**src/rtl/pio_pkg.sv**
```systemverilog
// Shared PIO package: data width, default FIFO depth and FIFO status
// encodings used by the PIO FIFOs and the logic that reads their status.
package pio_pkg;

  localparam int unsigned PIO_DATA_WIDTH = 32;
  localparam int unsigned PIO_FIFO_DEPTH = 4;

  localparam logic [1:0] FIFO_STATUS_PARTIAL = 2'b00;
  localparam logic [1:0] FIFO_STATUS_EMPTY   = 2'b01;
  localparam logic [1:0] FIFO_STATUS_FULL    = 2'b10;

endpackage : pio_pkg

```
**src/rtl/pio_fifo_ptr.sv**
```systemverilog
// Wrapping FIFO pointer. Counts modulo DEPTH, so DEPTH must be a power
// of two; the wrap is the natural rollover of the register.
// Ports:
//   clk      - rising-edge clock
//   rst      - asynchronous active-high reset, clears the pointer
//   inc_en_i - advance the pointer by one on the next edge
//   ptr_o    - current pointer value
module pio_fifo_ptr #(
  parameter int unsigned DEPTH = 4
) (
  input  logic                     clk,
  input  logic                     rst,
  input  logic                     inc_en_i,
  output logic [$clog2(DEPTH)-1:0] ptr_o
);

  localparam int unsigned PTR_WIDTH = $clog2(DEPTH);

  logic [PTR_WIDTH-1:0] ptr_q;
  logic [PTR_WIDTH-1:0] ptr_d;

  always_comb begin
    ptr_d = ptr_q;
    if (inc_en_i) begin
      ptr_d = ptr_q + PTR_WIDTH'(1);
    end
  end

  always_ff @(posedge clk or posedge rst) begin
    if (rst) begin
      ptr_q <= '0;
    end else begin
      ptr_q <= ptr_d;
    end
  end

  assign ptr_o = ptr_q;

endmodule : pio_fifo_ptr

```
**src/rtl/pio_fifo.sv**
```systemverilog
// PIO first-word-fall-through FIFO, one instance per direction (TX/RX).
// The head entry is presented combinationally from storage; status and
// count are decoded from the registered occupancy counter only, so no
// input reaches any output without passing through a register.
// Ports:
//   clk        - rising-edge clock
//   rst        - asynchronous active-high reset (pointers/count/flags)
//   data_in    - write data, captured on an accepted push
//   push_en    - push request
//   pop_en     - pop request
//   data_out   - head entry, 0 while empty
//   status     - {full, empty}
//   fifo_count - occupancy, 0..DEPTH
// Optional feature macro PIO_FIFO_ERR_EN adds sticky error outputs:
//   overflow   - set by a push rejected because the FIFO was full
//   underflow  - set by a pop request while empty
module pio_fifo
  import pio_pkg::*;
#(
  parameter int unsigned DATA_WIDTH = PIO_DATA_WIDTH,
  parameter int unsigned DEPTH      = PIO_FIFO_DEPTH
) (
  input  logic                   clk,
  input  logic                   rst,
  input  logic [DATA_WIDTH-1:0]  data_in,
  input  logic                   push_en,
  input  logic                   pop_en,
  output logic [DATA_WIDTH-1:0]  data_out,
  output logic [1:0]             status,
  output logic [$clog2(DEPTH):0] fifo_count
`ifdef PIO_FIFO_ERR_EN
  ,
  output logic                   overflow,
  output logic                   underflow
`endif
);

  localparam int unsigned PTR_WIDTH   = $clog2(DEPTH);
  localparam int unsigned COUNT_WIDTH = $clog2(DEPTH) + 1;

  logic [DATA_WIDTH-1:0]  mem_q [DEPTH];
  logic [PTR_WIDTH-1:0]   wr_ptr;
  logic [PTR_WIDTH-1:0]   rd_ptr;
  logic [COUNT_WIDTH-1:0] count_q;
  logic [COUNT_WIDTH-1:0] count_d;
  logic                   empty;
  logic                   full;
  logic                   push_acc;
  logic                   pop_acc;

  assign empty = (count_q == '0);
  assign full  = (count_q == COUNT_WIDTH'(DEPTH));

  // A pop frees the slot in the same edge, so a push into a full FIFO
  // is still accepted when it is paired with an accepted pop.
  assign pop_acc  = pop_en && !empty;
  assign push_acc = push_en && (!full || pop_acc);

  pio_fifo_ptr #(.DEPTH(DEPTH)) u_wr_ptr (
    .clk      (clk),
    .rst      (rst),
    .inc_en_i (push_acc),
    .ptr_o    (wr_ptr)
  );

  pio_fifo_ptr #(.DEPTH(DEPTH)) u_rd_ptr (
    .clk      (clk),
    .rst      (rst),
    .inc_en_i (pop_acc),
    .ptr_o    (rd_ptr)
  );

  // Storage is deliberately not reset; the count gates what is visible.
  always_ff @(posedge clk) begin
    if (push_acc) begin
      mem_q[wr_ptr] <= data_in;
    end
  end

  always_comb begin
    count_d = count_q;
    if (push_acc && !pop_acc) begin
      count_d = count_q + COUNT_WIDTH'(1);
    end else if (pop_acc && !push_acc) begin
      count_d = count_q - COUNT_WIDTH'(1);
    end
  end

  always_ff @(posedge clk or posedge rst) begin
    if (rst) begin
      count_q <= '0;
    end else begin
      count_q <= count_d;
    end
  end

  assign data_out   = empty ? '0 : mem_q[rd_ptr];
  assign fifo_count = count_q;

  always_comb begin
    status = FIFO_STATUS_PARTIAL;
    if (empty) begin
      status = FIFO_STATUS_EMPTY;
    end else if (full) begin
      status = FIFO_STATUS_FULL;
    end
  end

`ifdef PIO_FIFO_ERR_EN
  logic overflow_q;
  logic underflow_q;

  always_ff @(posedge clk or posedge rst) begin
    if (rst) begin
      overflow_q  <= 1'b0;
      underflow_q <= 1'b0;
    end else begin
      if (push_en && !push_acc) begin
        overflow_q <= 1'b1;
      end
      if (pop_en && empty) begin
        underflow_q <= 1'b1;
      end
    end
  end

  assign overflow  = overflow_q;
  assign underflow = underflow_q;
`endif

endmodule : pio_fifo

```
**config.mk**
```make
export PLATFORM = asap7
export DESIGN_NAME = pio_fifo
export DESIGN_NICKNAME = d
export VERILOG_FILES = /design/src/rtl/pio_pkg.sv /design/src/rtl/pio_fifo_ptr.sv /design/src/rtl/pio_fifo.sv
export SDC_FILE = /design/constraint.sdc
export NUM_CORES = 1
export LEC_CHECK = 0
export BUFFER_PORTS_ARGS = -buffer_cell BUFx2_ASAP7_75t_R
export CAP_MARGIN = 20
export CORE_ASPECT_RATIO = 0.9
export CORE_UTILIZATION = 60
export CORNER = BC
export CTS_BUF_LIST = BUFx2_ASAP7_75t_R BUFx4_ASAP7_75t_R BUFx8_ASAP7_75t_R
export DETAILED_ROUTE_END_ITERATION = 10
export PLACE_DENSITY = 0.92
export SLEW_MARGIN = 20
export SYNTH_ARGS = -nofsm -noshare
export SYNTH_HDL_FRONTEND = slang
export SYNTH_SLANG_ARGS = --single-unit
```
**constraint.sdc**
```tcl
# times in ps, capacitances in fF
create_clock -name clk -period 360 [get_ports clk]
set_input_delay 18 -clock clk [delete_from_list [all_inputs] [get_ports clk]]
set_output_delay 18 -clock clk [all_outputs]
set_load 3 [all_outputs]
```
==> results.ini <==
[run_status]
status=finished, final reports clean

[routing]
wl_m3_um=883
drc_errors=0
antenna_left=0
m4_length_um=216
routedLengthm2_um=625
vias_per_cell=6.905
drt_iter0_markers=192
via_count=6788
wl_per_cell_um=1.800
first_pass_iters=4
drt-total-wl_um=1769

[worst_setup_path]
r2r_end=mem_q[1][16]
worstPathRequired_ps=342
crit_type=flip-flop to output pin
start_kind=flip-flop
reg2reg_slack_ps=93
critPathArrivalTime_ps=275
worstPathMaxFanout=20
r2r_cells=4
critPathCaptureType=output pin
reg2reg_from=fifo_count[2]

[placed_design]
dp.cells=836
place_hpwl_um=1041
numPortBuffers=72
place.gp.congestion=0.5403

[final_layout]
fin_util=0.7161
nFillCells=660
antennaDiodeCount=0
fin_cells=983
nNetsFinal=920
syn2layout_area_growth_pct=17.15
drive_gt1_frac=0.4493
layout.cells.most_common_list=BUFx2 (187), DFFHQNx1 (128), NAND2x1 (100)
final_common_cell=BUFx2

[synth]
synth_area_leaders=DFFHQNx1 (40%), NAND2x1 (9.4%), OA211x2 (8.4%), OA21x2 (7.4%), AO21x1 (6.2%)
yosys.area.top_type=DFFHQNx1
synth_area_per_cell_um2=0.1283
ys_warn_count=1
synth-seq-area-share=0.4311
syn_inst=723
netlist_area_um2=92.74
ys_types=25
synth.top_cell.area_share=0.4025
ys_ff_latch=135

[timing]
relSlewSlack=0.4575
fin_skew_ps=4.008
min_period_ps=293.2
hold_violations=0
post-route-period-util=0.8145
max_freq_mhz=3410
tightestPinTransition_ps=173.6
rsz0062_at_grt=no
setup_viol=0
drv_slew=0
fin_tns_setup_ps=0

[floorplan]
start_util=0.6113
rows=43
core_area_um2=151.7
die_area_um2=208.4
ioPinCount=73
die_h_um=13.80
die_w_um=15.11

[worst_hold_path]
hold_start=data_in[13]
hold_class=input port to flip-flop
holdPathEnd=mem_q[3][13]
hold_depth=4

[cts]
tritoncts=built
cts_max_level=4
cts_sinks=135
cts_buffers=17
cts_buffer_depth=2
clkLatencyLatePin_ps=57
cts_resized=0
clk_pin_slew_worst_paths_ps=13
cts-root-buf=BUFx4

[global_routing]
track_usage=0.1032
grt_pass1_wl_um=2831
gr-total-overflow=0
grt_pass1_vias=6351
grt_max_degree=70

[pwr]
ir_worst_vdd_mv=12.03
cellPowerDensity_mw_per_mm2=32440
p_leak_nw=64.15

[job]
maxCapViolations=0

==> critical path, stage by stage (launching register included) <==
cell	delay [ps]
DFFASRHQNx1	60
AND2x2	30
NAND2x1	44
BUFx3	40
OA21x2	21
BUFx2	16
==> worst max path at each step <==
stage                             start           end
after floorplan           fifo_count[2]  mem_q[1][10]
after global placement    fifo_count[2]  mem_q[1][22]
after detailed placement  fifo_count[2]  mem_q[1][25]
after CTS                 fifo_count[1]  data_out[14]
after global routing      fifo_count[1]  data_out[11]
final                     fifo_count[1]   data_out[1]
==> cells in the mapped netlist <==
library cell	n
AND2x2	2
AND3x1	36
AO211x2	1
AO21x1	66
AO21x2	30
AO32x1	1
AOI21x1	2
BUFx2	34
BUFx3	6
BUFx4f	3
BUFx6f	17
DFFASRHQNx1	7
DFFHQNx1	128
INVx1	76
NAND2x1	100
NAND2x2	1
NOR2x1	66
OA211x2	67
OA21x2	67
OAI21x1	2
OR2x2	2
OR3x1	2
OR5x1	1
TIEHIx1	1
XNOR2x2	5
==> routing by layer <==
layer  vias to the layer above  part of all wire  global-route usage
M7                           -                 0                   0
M6                           0                 0                   0
M5                           0             0.024             0.02936
M4                          45              0.12             0.04224
M3                         434              0.50              0.2103
M2                        3604              0.35              0.2219
M1                        2705                 -                   -
==> per-stage QoR <==
stage | instance area (um^2) | power, W | setup WS, ps | hold WS (ps)
after floorplan | 93.01 | 0.002785 | 184.9 | 15.44
after detailed placement | 95.89 | 0.002986 | 103.4 | 26.45
after CTS | 107.4 | 0.003509 | 68.12 | 0.0001874
after global routing | 108.7 | 0.003632 | 57.65 | 1.518
final | 108.7 | 0.003525 | 66.78 | 4.254
after global placement | 95.89 | 0.002955 | 108.3 | 26.36
==> kinds of logic after synthesis <==
logic type / synth area share
buffers and inverters: 0.09873
other: 0.0004716
xor gates and xnor gates: 0.008646
and+or+nand+nor: 0.1990
DFF: 0.4311
AOI/OAI and AO/OA: 0.2621
==> layout make-up <==
| class | instances | area (um^2) | area share |
|---|---|---|---|
| sequential | 135 | 39.98 | 0.3680 |
| clock buffer | 17 | 2.901 | 0.02670 |
| tie | 7 | 0.3062 | 0.002818 |
| inverter | 76 | 3.324 | 0.03060 |
| multi-input combinational | 451 | 43.57 | 0.4010 |
| clock inverter | 15 | 1.473 | 0.01355 |
| timing repair buffer | 196 | 14.59 | 0.1343 |
| tap | 86 | 2.508 | 0.02308 |
==> power breakdown <==
group          switching [W]  total, W  internal [W]
clock network       0.000245  0.000478      0.000232
registers           0.000200   0.00128       0.00108
logic               0.000829   0.00176      0.000934
total                0.00127   0.00352       0.00225
==> what timing repair did <==
item | in CTS | in global routing
hold buffers | 98 | 17
hold endpoints to repair | 138 | 48
setup buffers | 0 | 0
==> flip-flops by register name (all words and copies together), names as in the netlist <==
register / cells
u_wr_ptr.ptr_o: 2
u_rd_ptr.ptr_o: 2
fifo_count: 3
mem_q: 128
Power figures use the tool's default switching activity.
